**config.mk**
```make
export PLATFORM = asap7
export DESIGN_NAME = sync_fifo_param
export DESIGN_NICKNAME = d
export VERILOG_FILES = /design/src/rtl/sync_fifo_param.sv
export SDC_FILE = /design/constraint.sdc
export NUM_CORES = 1
export LEC_CHECK = 0
export ABC_AREA = 1
export BUFFER_PORTS_ARGS = -buffer_cell BUFx2_ASAP7_75t_R
export CAP_MARGIN = 20
export CORE_MARGIN = 1.2
export CORE_UTILIZATION = 25
export CORNER = BC
export CTS_CLUSTER_SIZE = 12
export DETAILED_ROUTE_END_ITERATION = 10
export PLACE_DENSITY = 0.41
export SLEW_MARGIN = 20
export SYNTH_ARGS = -nofsm -noshare
export SYNTH_HDL_FRONTEND = slang
export SYNTH_SLANG_ARGS = --single-unit
```
**constraint.sdc**
```tcl
# times in ps, capacitances in fF
create_clock -name clk -period 374 [get_ports clk]
set_input_delay 74.8 -clock clk [delete_from_list [all_inputs] [get_ports clk]]
set_output_delay 74.8 -clock clk [all_outputs]
set_load 0.5 [all_outputs]
```
**src/rtl/sync_fifo_param.sv**
```systemverilog
// ============================================================================
//  Module   : sync_fifo_param
//  Brief    : Parametrised single-clock FIFO with a full-depth occupancy
//             counter, same-cycle read/write, programmable almost-full /
//             almost-empty thresholds, synchronous flush and registered
//             overflow/underflow reporting.
//  Options  : SYNC_FIFO_STICKY_ERR_EN - when defined, overflow/underflow
//             latch high until reset or flush; otherwise they pulse for one
//             cycle after each rejected request.
//  Revision : 1.0 - initial release
// ============================================================================
`default_nettype none

module sync_fifo_param #(
  parameter int DATA_WIDTH = 32,
  parameter int ADDR_WIDTH = 4,
  parameter int AF_LEVEL   = 2**ADDR_WIDTH - 2,
  parameter int AE_LEVEL   = 2
) (
  input  logic                  clk,
  input  logic                  reset,
  input  logic                  flush,
  input  logic                  wr_en,
  input  logic [DATA_WIDTH-1:0] data_in,
  input  logic                  rd_en,
  output logic [DATA_WIDTH-1:0] data_out,
  output logic                  rd_valid,
  output logic                  full,
  output logic                  empty,
  output logic                  almost_full,
  output logic                  almost_empty,
  output logic [ADDR_WIDTH:0]   data_counter,
  output logic                  overflow,
  output logic                  underflow
);

  localparam int                c_DEPTH     = 2**ADDR_WIDTH;
  localparam logic [ADDR_WIDTH:0] c_DEPTH_CNT = (ADDR_WIDTH+1)'(c_DEPTH);
  localparam logic [ADDR_WIDTH:0] c_AF_LEVEL  = (ADDR_WIDTH+1)'(AF_LEVEL);
  localparam logic [ADDR_WIDTH:0] c_AE_LEVEL  = (ADDR_WIDTH+1)'(AE_LEVEL);

  // Storage: not reset, only ever read at positions that were written.
  logic [DATA_WIDTH-1:0] mem_q [c_DEPTH];

  logic [ADDR_WIDTH-1:0] wr_ptr_q, wr_ptr_d;
  logic [ADDR_WIDTH-1:0] rd_ptr_q, rd_ptr_d;
  logic [ADDR_WIDTH:0]   count_q,  count_d;
  logic [DATA_WIDTH-1:0] data_out_q, data_out_d;
  logic                  rd_valid_q, rd_valid_d;
  logic                  overflow_q, overflow_d;
  logic                  underflow_q, underflow_d;

  logic w_full;
  logic w_empty;
  logic w_wr_accept;
  logic w_rd_accept;

  // Flags decode the occupancy counter only; full/empty come from pre-edge state,
  // so a full FIFO never accepts a write and an empty one never a read.
  assign w_full  = (count_q == c_DEPTH_CNT);
  assign w_empty = (count_q == '0);

  // Flush suppresses both requests in the cycle it is asserted.
  assign w_wr_accept = wr_en & ~w_full  & ~flush;
  assign w_rd_accept = rd_en & ~w_empty & ~flush;

  // Next-state computation for pointers, occupancy, read port and error flags.
  always_comb begin
    wr_ptr_d    = wr_ptr_q;
    rd_ptr_d    = rd_ptr_q;
    count_d     = count_q;
    data_out_d  = data_out_q;
    rd_valid_d  = 1'b0;
    overflow_d  = 1'b0;
    underflow_d = 1'b0;

    if (flush) begin
      // Memory and data_out deliberately keep their contents.
      wr_ptr_d = '0;
      rd_ptr_d = '0;
      count_d  = '0;
    end else begin
      if (w_wr_accept) begin
        wr_ptr_d = wr_ptr_q + ADDR_WIDTH'(1);
      end
      if (w_rd_accept) begin
        rd_ptr_d   = rd_ptr_q + ADDR_WIDTH'(1);
        data_out_d = mem_q[rd_ptr_q];
        rd_valid_d = 1'b1;
      end
      case ({w_wr_accept, w_rd_accept})
        2'b10:   count_d = count_q + (ADDR_WIDTH+1)'(1);
        2'b01:   count_d = count_q - (ADDR_WIDTH+1)'(1);
        default: count_d = count_q;
      endcase
`ifdef SYNC_FIFO_STICKY_ERR_EN
      overflow_d  = overflow_q  | (wr_en & w_full);
      underflow_d = underflow_q | (rd_en & w_empty);
`else
      overflow_d  = wr_en & w_full;
      underflow_d = rd_en & w_empty;
`endif
    end
  end

  // Control and read-port state, cleared asynchronously by reset.
  always_ff @(posedge clk or posedge reset) begin
    if (reset) begin
      wr_ptr_q    <= '0;
      rd_ptr_q    <= '0;
      count_q     <= '0;
      data_out_q  <= '0;
      rd_valid_q  <= 1'b0;
      overflow_q  <= 1'b0;
      underflow_q <= 1'b0;
    end else begin
      wr_ptr_q    <= wr_ptr_d;
      rd_ptr_q    <= rd_ptr_d;
      count_q     <= count_d;
      data_out_q  <= data_out_d;
      rd_valid_q  <= rd_valid_d;
      overflow_q  <= overflow_d;
      underflow_q <= underflow_d;
    end
  end

  // Storage write port.
  always_ff @(posedge clk) begin
    if (w_wr_accept) begin
      mem_q[wr_ptr_q] <= data_in;
    end
  end

  assign data_out     = data_out_q;
  assign rd_valid     = rd_valid_q;
  assign data_counter = count_q;
  assign full         = w_full;
  assign empty        = w_empty;
  assign almost_full  = (count_q >= c_AF_LEVEL);
  assign almost_empty = (count_q <= c_AE_LEVEL);
  assign overflow     = overflow_q;
  assign underflow    = underflow_q;

endmodule

`default_nettype wire

```
==> results.sh, run 1 <==
export IMPL_cts_resized=0
export IMPL_syn_to_final_growth_pct=6.71
export IMPL_worst_path_buf_inv=4
export IMPL_wl_m3_um=5580
export IMPL_fin_ws_ps=65.3
export IMPL_crit_top_cell="AOI21x1"
export IMPL_synthFlopType="DFFHQNx1"
export IMPL_grt_pass1_vias=23488
export IMPL_wl_um=11400
export IMPL_cts_inserted_buffers=52
export IMPL_nets=2980
export IMPL_cp_top_family="buffers and inverters"
export IMPL_finClkSkew_ps=8.75
export IMPL_die_area_um2=1760
export IMPL_multi_input_area_um2=194
export IMPL_slew_headroom_pct=24.9
export IMPL_n_fill_cell=6829
export IMPL_slowest_stage="DFFASRHQNx1"
export IMPL_rows=145
export IMPL_ys_seq_area_share_pct=42.9
export IMPL_cts_setup_buffers=0
export IMPL_dp_slack_ps=54.0
export IMPL_final_setup_tns_ps=0
export IMPL_synthCells=2929
export IMPL_clock_fmax_mhz=3240
export IMPL_max_vdd_ir_drop_mv=5.38
export IMPL_hold_viol=0
export IMPL_fp_dieH_um=41.9
export IMPL_dp_hpwl_um=7000
export IMPL_worst_pin_slew_ps=240
export IMPL_cts_root_buf="BUFx8"
export IMPL_utilization_pct=27.0
export IMPL_hold_depth=2
export IMPL_io_pins=81
export IMPL_grt_total_usage_pct=7.67
export IMPL_power_density_nw_per_um2=18800
export IMPL_synth_cell_area_um2=390
export IMPL_clockBufferDepth=3
export IMPL_htreeDepth=2
export IMPL_synth_compound_area_share_pct=35.8
export IMPL_vias=26315
export IMPL_setup_violations=0
export IMPL_wl_m2_um=5060
export IMPL_clk_pin_slew_worst_paths_ps=10
export IMPL_crit_path_start_kind="register"
export IMPL_p_leak_uw=0.284
export IMPL_finalCritPeriodShare_pct=82.5
export IMPL_synthArstFlopShare_pct=8.57
export IMPL_synth_cell_types=31
export IMPL_io_buffers=80
export IMPL_min_path_type="input pin to register"
export IMPL_worst_path_stages=10
export IMPL_maxSlewViolCount=0
export IMPL_synth_xor_area_share_pct=0.164
export IMPL_status="complete, no violations"
export IMPL_synth_comb_area_leader="compound AO/OA/AOI/OAI gates"
export IMPL_worstPathCellList="INVx3 -> NOR2x1 -> INVx2 -> BUFx3 -> OR2x2 -> NAND2x1 -> INVx1 -> AOI21x1 -> AOI21x1 -> AOI21x1"
export IMPL_endpoint_kind="register"
export IMPL_clk_latency_ps=80
export IMPL_min_period_ps=309
export IMPL_ys_ff_latch=560
export IMPL_initial_core_util_pct=25.3
export IMPL_m4WireLength_um=539
export IMPL_cp_max_fo=22
export IMPL_postCtsHoldBufs=0
export IMPL_wl_per_cell_um=3.44
export IMPL_most_common_layout_cells="DFFHQNx1, AO21x1, OA21x2"
export IMPL_ant_nets=0
export IMPL_cts_num_sinks=560
export IMPL_arrival_ps=370
export IMPL_grt_pass1_wl_um=16200
export IMPL_firstDrtPassIters=4
export IMPL_yosysWarnings=1
export IMPL_drive_gt1_share_pct=23.6
export IMPL_grt_max_degree=102
export IMPL_reg2regPathDepth=10
export IMPL_slowest_delay_ps=68
export IMPL_diodes=0
export IMPL_crit_type="register to register"
export IMPL_coreArea_um2=1540
export IMPL_vias_per_cell=7.91
export IMPL_initialDrtViolationCount=365
export IMPL_drc=0
export IMPL_die_w_um=41.9
export IMPL_seqCellArea_um2=167
export IMPL_grt_overflow=0
export IMPL_synthSimpleGateAreaFrac_pct=13.6
export IMPL_gp_routability_congestion=0.539
export IMPL_rsz0062_at_grt="false"
export IMPL_cts_tree="built"
export IMPL_crit_required_ps=436
export IMPL_synthAdderAreaFrac_pct=0.105
export IMPL_maxCapViolCount=0
export IMPL_final_common_cell="DFFHQNx1"
export IMPL_avgSynthCellArea_um2=0.133
[power breakdown]
| group | switching, µW | internal (µW) | leakage (µW) | total [µW] |
|---|---|---|---|---|
| Combinational | 1310 | 1070 | 0.192 | 2390 |
| Clock | 934 | 1340 | 0.0179 | 2270 |
| Sequential | 254 | 2900 | 0.0739 | 3150 |
[cells by family (layout without fill, tap and decap cells)]
kind of cell             Yosys count  count (layout)
AO/OA/AOI/OAI                   1344            1344
XOR/XNOR                           4               4
adder cells (fa/ha/maj)            2               2
buffers and inverters            432             419
flip-flops                       560             560
other                              1              48
AND/OR/NAND/NOR                  586             586
[Yosys cell counts, types with 2 or more instances]
cell type / number / share of area, %
NAND3x1: 11 / 0.45
AOI221x1: 19 / 0.99
INVx1: 165 / 1.9
NAND2x1: 265 / 5.9
AND3x1: 6 / 0.13
OAI21x1: 309 / 9.2
NAND2x2: 11 / 0.41
BUFx4f: 9 / 0.27
AO21x1: 471 / 11
DFFHQNx1: 512 / 38
NOR2x2: 2 / 0.075
AOI21x1: 185 / 5.5
FAx1: 2 / 0.10
BUFx6f: 15 / 0.56
BUFx3: 59 / 1.3
INVx2: 3 / 0.045
NOR2x1: 216 / 4.8
AND2x2: 37 / 0.83
OR3x1: 22 / 0.49
DFFASRHQNx1: 48 / 4.7
OR2x2: 14 / 0.31
OR4x1: 2 / 0.052
BUFx4: 3 / 0.078
BUFx2: 177 / 3.3
XOR2x2: 3 / 0.12
OA21x2: 358 / 9.4
[state kept, by name, indices dropped and copies added (netlist names)]
| name | count |
|---|---|
| data_counter | 5 |
| data_out | 32 |
| mem_q | 512 |
| overflow | 1 |
| rd_ptr_q | 4 |
| rd_valid | 1 |
| underflow | 1 |
| wr_ptr_q | 4 |
[stage by stage]
stage | power (µW) | instances | area [µm²] | hold slack [ps]
2_1_floorplan | 5210 | 2976 | 392 | 41.6
3_3_place_gp | 5620 | 3250 | 398 | 42.4
3_5_place_dp | 5610 | 3250 | 398 | 42.7
4_1_cts | 7860 | 3326 | 416 | 2.43
5_1_grt | 8070 | 3326 | 416 | 4.71
6_report | 7810 | 3326 | 416 | 10.1
[per-layer routing]
metal  share of wire, %  GRT usage (%)
M2                   44           18.7
M3                   49           15.7
M4                  4.7           1.32
M5                  2.3           1.45
M6                    0              0
M7                    0              0
[path summary, 6_finish.rpt]
kind,startpoint,endpoint,slack (ps)
max in group asynchronous,reset,data_out[1],271
setup / recovery,rd_ptr_q[0],data_out[4],65
hold reg to reg,mem_q[5][14],mem_q[5][14],43
hold / removal,flush,rd_ptr_q[3],10
min in group asynchronous,reset,data_out[24],14
setup reg to reg,rd_ptr_q[0],data_out[4],65
[area by class of cell]
| type | count | share of cell area (%) |
|---|---|---|
| Sequential cell | 560 | 40.2 |
| Clock buffer | 74 | 4.34 |
| Clock inverter | 2 | 0.109 |
| Inverter | 168 | 1.81 |
| Multi-Input combinational cell | 1936 | 46.6 |
| Tie cell | 48 | 0.504 |
| Timing Repair Buffer | 175 | 3.82 |
| Tap cell | 363 | 2.54 |
No activity file was read; power rests on OpenSTA's default activity.
==> run 2, diff against run 1 <==
--- a/config.mk
+++ b/config.mk
@@ -5,7 +5,7 @@
 export SDC_FILE = /design/constraint.sdc
 export NUM_CORES = 1
 export LEC_CHECK = 0
-export ABC_AREA = 1
+export ABC_AREA = 0
 export BUFFER_PORTS_ARGS = -buffer_cell BUFx2_ASAP7_75t_R
 export CAP_MARGIN = 20
 export CORE_MARGIN = 1.2
==> constraint.sdc (replaced) <==
# times in ps, capacitances in fF
create_clock -name clk -period 286 [get_ports clk]
set_input_delay 57.2 -clock clk [delete_from_list [all_inputs] [get_ports clk]]
set_output_delay 57.2 -clock clk [all_outputs]
set_load 0.5 [all_outputs]
==> run 2 against run 1 <==
Against the previous run: global-route usage down 0.45 points; critical path depth grew 2; sequential power grew 35%; count of clock-buffer cells in the layout grew 7; die area is 3.2% lower; fmax up 11%; highest routed layer unchanged; via count is 2.8% lower; register-to-register slack got worse by 58 ps; power grew 26%; setup slack lost 58 ps; combinational power rose by 8.8%; flip-flop and latch count did not move.
==> results.sh, run 2 <==
export IMPL_worst_pin_slew_ps=161
export IMPL_maxSlewViolCount=0
export IMPL_max_vdd_ir_drop_mv=5.85
export IMPL_regToRegStartpoint="data_counter[0]"
export IMPL_wl_m2_um=4720
export IMPL_syn_to_final_growth_pct=7.61
export IMPL_netlist_area_leader_share_pct=39.6
export IMPL_avgSynthCellArea_um2=0.133
export IMPL_synthArstFlopShare_pct=8.57
export IMPL_htreeDepth=2
export IMPL_fp_dieH_um=41.2
export IMPL_stdcell_count=3254
export IMPL_dp_cells=3157
export IMPL_final_setup_tns_ps=0
export IMPL_wl_m3_um=4800
export IMPL_io_buffers=80
export IMPL_reg2regPathDepth=12
export IMPL_crit_path_start="data_counter[0]"
export IMPL_power_uw=9840
export IMPL_cts_root_buf="BUFx8"
export IMPL_clk_latency_ps=85
export IMPL_cts_inserted_buffers=52
export IMPL_crit_required_ps=360
export IMPL_arrival_ps=353
export IMPL_grt_max_degree=89
export IMPL_final_area_um2=405
export IMPL_power_density_nw_per_um2=24300
export IMPL_place_area_um2=385
export IMPL_hold_viol=0
export IMPL_ant_nets=0
export IMPL_grt_overflow=0
export IMPL_slew_headroom_pct=49.7
export IMPL_clk_pin_slew_worst_paths_ps=10
export IMPL_cts_tree="built"
export IMPL_crit_path_start_kind="register"
export IMPL_grt_pass1_vias=22815
export IMPL_min_period_ps=279
export IMPL_setup_violations=0
export IMPL_cp_max_fo=4
export IMPL_status="complete, no violations"
export IMPL_min_path_type="input pin to asynchronous set/reset pin"
export IMPL_synth_area_leader_cell="DFFHQNx1"
export IMPL_die_area_um2=1700
export IMPL_wl_um=10500
export IMPL_initialDrtViolationCount=597
export IMPL_io_pins=81
export IMPL_coreArea_um2=1500
export IMPL_synth_cell_types=36
export IMPL_dp_slack_ps=13.3
export IMPL_n_fill_cell=6405
export IMPL_clockBufferDepth=3
export IMPL_ys_seq_area_share_pct=44.5
export IMPL_grt_pass1_wl_um=14900
export IMPL_synth_most_common_cell="DFFHQNx1"
export IMPL_vias_per_cell=7.86
export IMPL_vias=25571
export IMPL_diodes=0
export IMPL_crit_type="register to register"
export IMPL_fin_ws_ps=7.18
export IMPL_endpoint_kind="register"
export IMPL_synthFlopType="DFFHQNx1"
export IMPL_synth_cell_area_um2=377
export IMPL_initial_core_util_pct=25.2
export IMPL_rows=143
export IMPL_finalCritPeriodShare_pct=97.5
export IMPL_m4WireLength_um=698
export IMPL_drive_gt1_share_pct=26.9
export IMPL_nets=2904
export IMPL_final_common_cell="DFFHQNx1"
export IMPL_dp_hpwl_um=6520
export IMPL_die_w_um=41.2
export IMPL_ys_top_cells_by_count="DFFHQNx1, AO21x1, NAND2x1, NOR2x1, OA21x2"
export IMPL_maxCapViolCount=0
export IMPL_rsz0062_at_grt="true"
export IMPL_synthCells=2827
export IMPL_largest_register="mem_q"
export IMPL_wl_per_cell_um=3.22
export IMPL_ys_ff_latch=560
export IMPL_largest_reg_flops=512
export IMPL_most_common_layout_cells="DFFHQNx1, AO21x1, NAND2x1"
export IMPL_worstReg2RegEnd="data_counter[3]"
export IMPL_finClkSkew_ps=12.7
export IMPL_gp_routability_congestion=0.540
export IMPL_firstDrtPassIters=4
export IMPL_cts_num_sinks=560
export IMPL_yosysWarnings=1
export IMPL_yosys_top_cells_area="DFFHQNx1, AO21x1, NAND2x1"
export IMPL_p_leak_uw=0.274
export IMPL_clock_fmax_mhz=3590
export IMPL_grt_total_usage_pct=7.22
export IMPL_reg2reg_slack_ps=7
export IMPL_drc=0
## run 2: kinds of logic (layout without fill, tap and decap cells)
kind of cell	after synthesis	in the layout	synth area share, %
AOI/OAI and AO/OA	1012	1012	27.5
adders and majority gates	2	2	0.108
buffers and inverters	415	437	8.32
DFF	560	560	44.5
other	1	48	0.0116
and+or+nand+nor	837	837	19.6
## run 2: layout make-up
class	count	area [µm²]	share of cell area (%)
multi-input combinational	1851	178	43.9
tie	48	2.10	0.518
sequential	560	167	41.3
timing repair buffer	230	22.7	5.61
tap	358	10.4	2.57
clock buffer	81	18.1	4.46
inverter	122	5.51	1.36
clock inverter	4	1.04	0.255
## run 2: how the worst max path moves through the flow
stage / slack, ps / endpoint
6_report: 7 / data_counter[3]
5_1_grt: -4 / data_counter[3]
4_1_cts: 2 / full
3_5_place_dp: 13 / data_counter[3]
3_3_place_gp: 9 / data_counter[3]
2_1_floorplan: -7 / data_counter[3]
## run 2: routing by layer
| layer | up-vias | global-route usage, % | share of wire [%] |
|---|---|---|---|
| M1 | 9508 | - | - |
| M2 | 14768 | 18.3 | 45 |
| M3 | 1160 | 14.0 | 46 |
| M4 | 135 | 1.50 | 6.7 |
| M5 | 0 | 1.36 | 2.5 |
| M6 | 0 | 0 | 0 |
| M7 | - | 0 | 0 |
## run 2: timing repair
| item | CTS | global route |
|---|---|---|
| setup buffers | 2 | 6 |
| pin swaps | 1 | 1 |
| endpoints found under the hold margin | 35 | 0 |
| resized for setup | 0 | 1 |
| setup endpoints to repair | 1 | 3 |
| hold buffers | 4 | 0 |
## run 2: per-stage QoR
stage | hold WS, ps | utilization, %
global placement | 34.0 | 25.7
CTS | 0.813 | 27.0
global route | 2.97 | 27.1
floorplan | 33.1 | -
detailed placement | 34.2 | 25.7
finish | 8.26 | 27.1
## run 2: power breakdown
group	total, µW	internal, µW	leakage [µW]	switching [µW]
combinational	2600	1420	0.181	1190
sequential	4250	3840	0.0756	404
clock	2990	1750	0.0180	1240
total	9840	7000	0.274	2830
## run 2: worst max-delay path: stages, from the launching register on
cell         delay, ps
DFFASRHQNx1         43
BUFx3               17
AND5x2              20
OR3x2               28
INVx3                8
OAI21x1             12
FAx1                31
FAx1                27
INVx1               14
AND3x1              20
AOI221x1            11
OA21x2              19
AO221x1             21
==> run 3, diff against run 2 <==
==> constraint.sdc (replaced) <==
# times in ps, capacitances in fF
create_clock -name clk -period 320 [get_ports clk]
set_input_delay 64 -clock clk [delete_from_list [all_inputs] [get_ports clk]]
set_output_delay 64 -clock clk [all_outputs]
set_load 1 [all_outputs]
==> run 3 against run 2 <==
Against the previous run: power fell by 11%; utilization down 0.30 points; register-to-register slack improved by 15 ps; flip-flop and latch count did not move; critical path depth decreased by 4; non-clock buffer count shrank 30; sequential power decreased by 11%; clock power shrank 12%.
==> results.sh, run 3 (same netlist as run 2, synthesis figures left out) <==
export IMPL_grt_overflow=0
export IMPL_grt_pass1_wl_um=14700
export IMPL_coreArea_um2=1500
export IMPL_m3_usage_pct=14.6
export IMPL_min_period_ps=298
export IMPL_initial_core_util_pct=25.2
export IMPL_endpoint_kind="register"
export IMPL_syn_to_final_growth_pct=6.43
export IMPL_final_common_cell="DFFHQNx1"
export IMPL_slew_headroom_pct=47.9
export IMPL_fp_dieH_um=41.2
export IMPL_clock_fmax_mhz=3360
export IMPL_diodes=0
export IMPL_wl_um=10300
export IMPL_rsz0062_at_grt="false"
export IMPL_maxCapViolCount=0
export IMPL_gp_routability_congestion=0.536
export IMPL_vias=25310
export IMPL_drc=0
export IMPL_cts_resized=0
export IMPL_finClkSkew_ps=9.23
export IMPL_most_common_layout_cells="DFFHQNx1, AO21x1, NAND2x1"
export IMPL_crit_required_ps=388
export IMPL_largest_reg_flops=512
export IMPL_nets=2874
export IMPL_cts_setup_buffers=0
export IMPL_worst_pin_slew_ps=167
export IMPL_cts_num_sinks=560
export IMPL_max_vdd_ir_drop_mv=6.07
export IMPL_htreeDepth=2
export IMPL_firstDrtPassIters=4
export IMPL_die_w_um=41.2
export IMPL_arrival_ps=366
export IMPL_grtUsagem4_pct=1.29
export IMPL_clk_pin_slew_worst_paths_ps=11
export IMPL_crit_path_start_kind="register"
export IMPL_power_uw=8710
export IMPL_clk_latency_ps=80
export IMPL_clockBufferDepth=3
export IMPL_p_leak_uw=0.269
export IMPL_cts_inserted_buffers=52
export IMPL_dp_hpwl_um=6370
export IMPL_crit_type="register to register"
export IMPL_min_path_type="input pin to register"
export IMPL_rows=143
export IMPL_wl_per_cell_um=3.18
export IMPL_cts_root_buf="BUFx8"
export IMPL_initialDrtViolationCount=568
export IMPL_maxSlewViolCount=0
export IMPL_setup_violations=0
export IMPL_n_fill_cell=6457
export IMPL_ant_nets=0
export IMPL_die_area_um2=1700
export IMPL_vias_per_cell=7.86
export IMPL_cts_tree="built"
export IMPL_grt_max_degree=62
export IMPL_grt_total_usage_pct=7.07
export IMPL_grt_use_m2_pct=16.8
export IMPL_grt_pass1_vias=22921
export IMPL_io_pins=81
export IMPL_grt_busiest_layer="M2"
export IMPL_finalCritPeriodShare_pct=93.1
export IMPL_io_buffers=80
export IMPL_largest_register="mem_q"
export IMPL_hold_viol=0
export IMPL_cp_max_fo=52
export IMPL_drive_gt1_share_pct=26.0
export IMPL_power_density_nw_per_um2=21700
export IMPL_status="complete, no violations"
export IMPL_final_setup_tns_ps=0
run 3: cell count changes in the layout (fill, tap and decap cells not counted):
cell        delta
BUFx3         -19
BUFx2          -7
BUFx6f         -7
BUFx24         -2
BUFx16f        +1
CKINVDCx12     -1
CKINVDCx16     -1
INVx2          +1
INVx4          -1
INVx8          +1
run 3: critical path: stages (launching register included):
cell and delay (ps):
DFFASRHQNx1 45, AND5x2 30, OR3x2 27, INVx2 9, BUFx6f 20, BUFx3 44
AND3x1 32, OA21x2 19, AO221x1 15
run 3: final timing paths:
| kind | startpoint | end | slack (ps) | depth (start not counted) |
|---|---|---|---|---|
| min reg2reg | mem_q[10][10] | mem_q[10][10] | 34 | 1 |
| max reg2reg | data_counter[3] | data_counter[3] | 22 | 8 |
| min | rd_en | underflow | 11 | 3 |
| max in group asynchronous | reset | data_out[30] | 235 | 4 |
| min in group asynchronous | reset | data_out[2] | 16 | 3 |
| max | data_counter[3] | data_counter[3] | 22 | 8 |
run 3: metrics by stage:
step,utilization [%],hold WS (ps),cells,setup slack [ps],instance area (µm²)
after floorplan,-,33.1,2874,15.6,379
after global placement,25.6,34.0,3137,11.9,382
after detailed placement,25.6,34.3,3137,8.21,382
after CTS,26.8,1.13,3219,17.5,401
after global routing,26.8,3.39,3219,10.6,401
final,26.8,10.5,3219,22.2,401
run 3: routing by layer:
layer | vias up | wire length, µm
M7 | - | 0
M6 | 0 | 0
M5 | 0 | 301
M4 | 159 | 567
M3 | 1029 | 4970
M2 | 14678 | 4410
M1 | 9444 | -
run 3: final cells by class:
cell class              count  area [µm²]  area share [%]
multi-input cells        1851         178            44.4
well taps                 358        10.4            2.60
clock inverters             3       0.365          0.0909
clock buffers              77        18.0            4.49
repair buffers            200        19.0            4.75
tie cells                  48        2.10           0.524
inverters                 122        5.48            1.37
flip-flops and latches    560         167            41.8
run 3: where the power goes:
part | total [µW] | internal, µW | leakage [µW] | switching (µW)
registers | 3800 | 3430 | 0.0756 | 364
clock network | 2640 | 1550 | 0.0178 | 1090
logic | 2280 | 1220 | 0.175 | 1050
total | 8710 | 6210 | 0.269 | 2500
run 3: what timing repair did:
item                       in CTS  in global routing
hold endpoints to repair        2                  0
hold buffers                    2                  0
setup endpoints to repair       0                  0
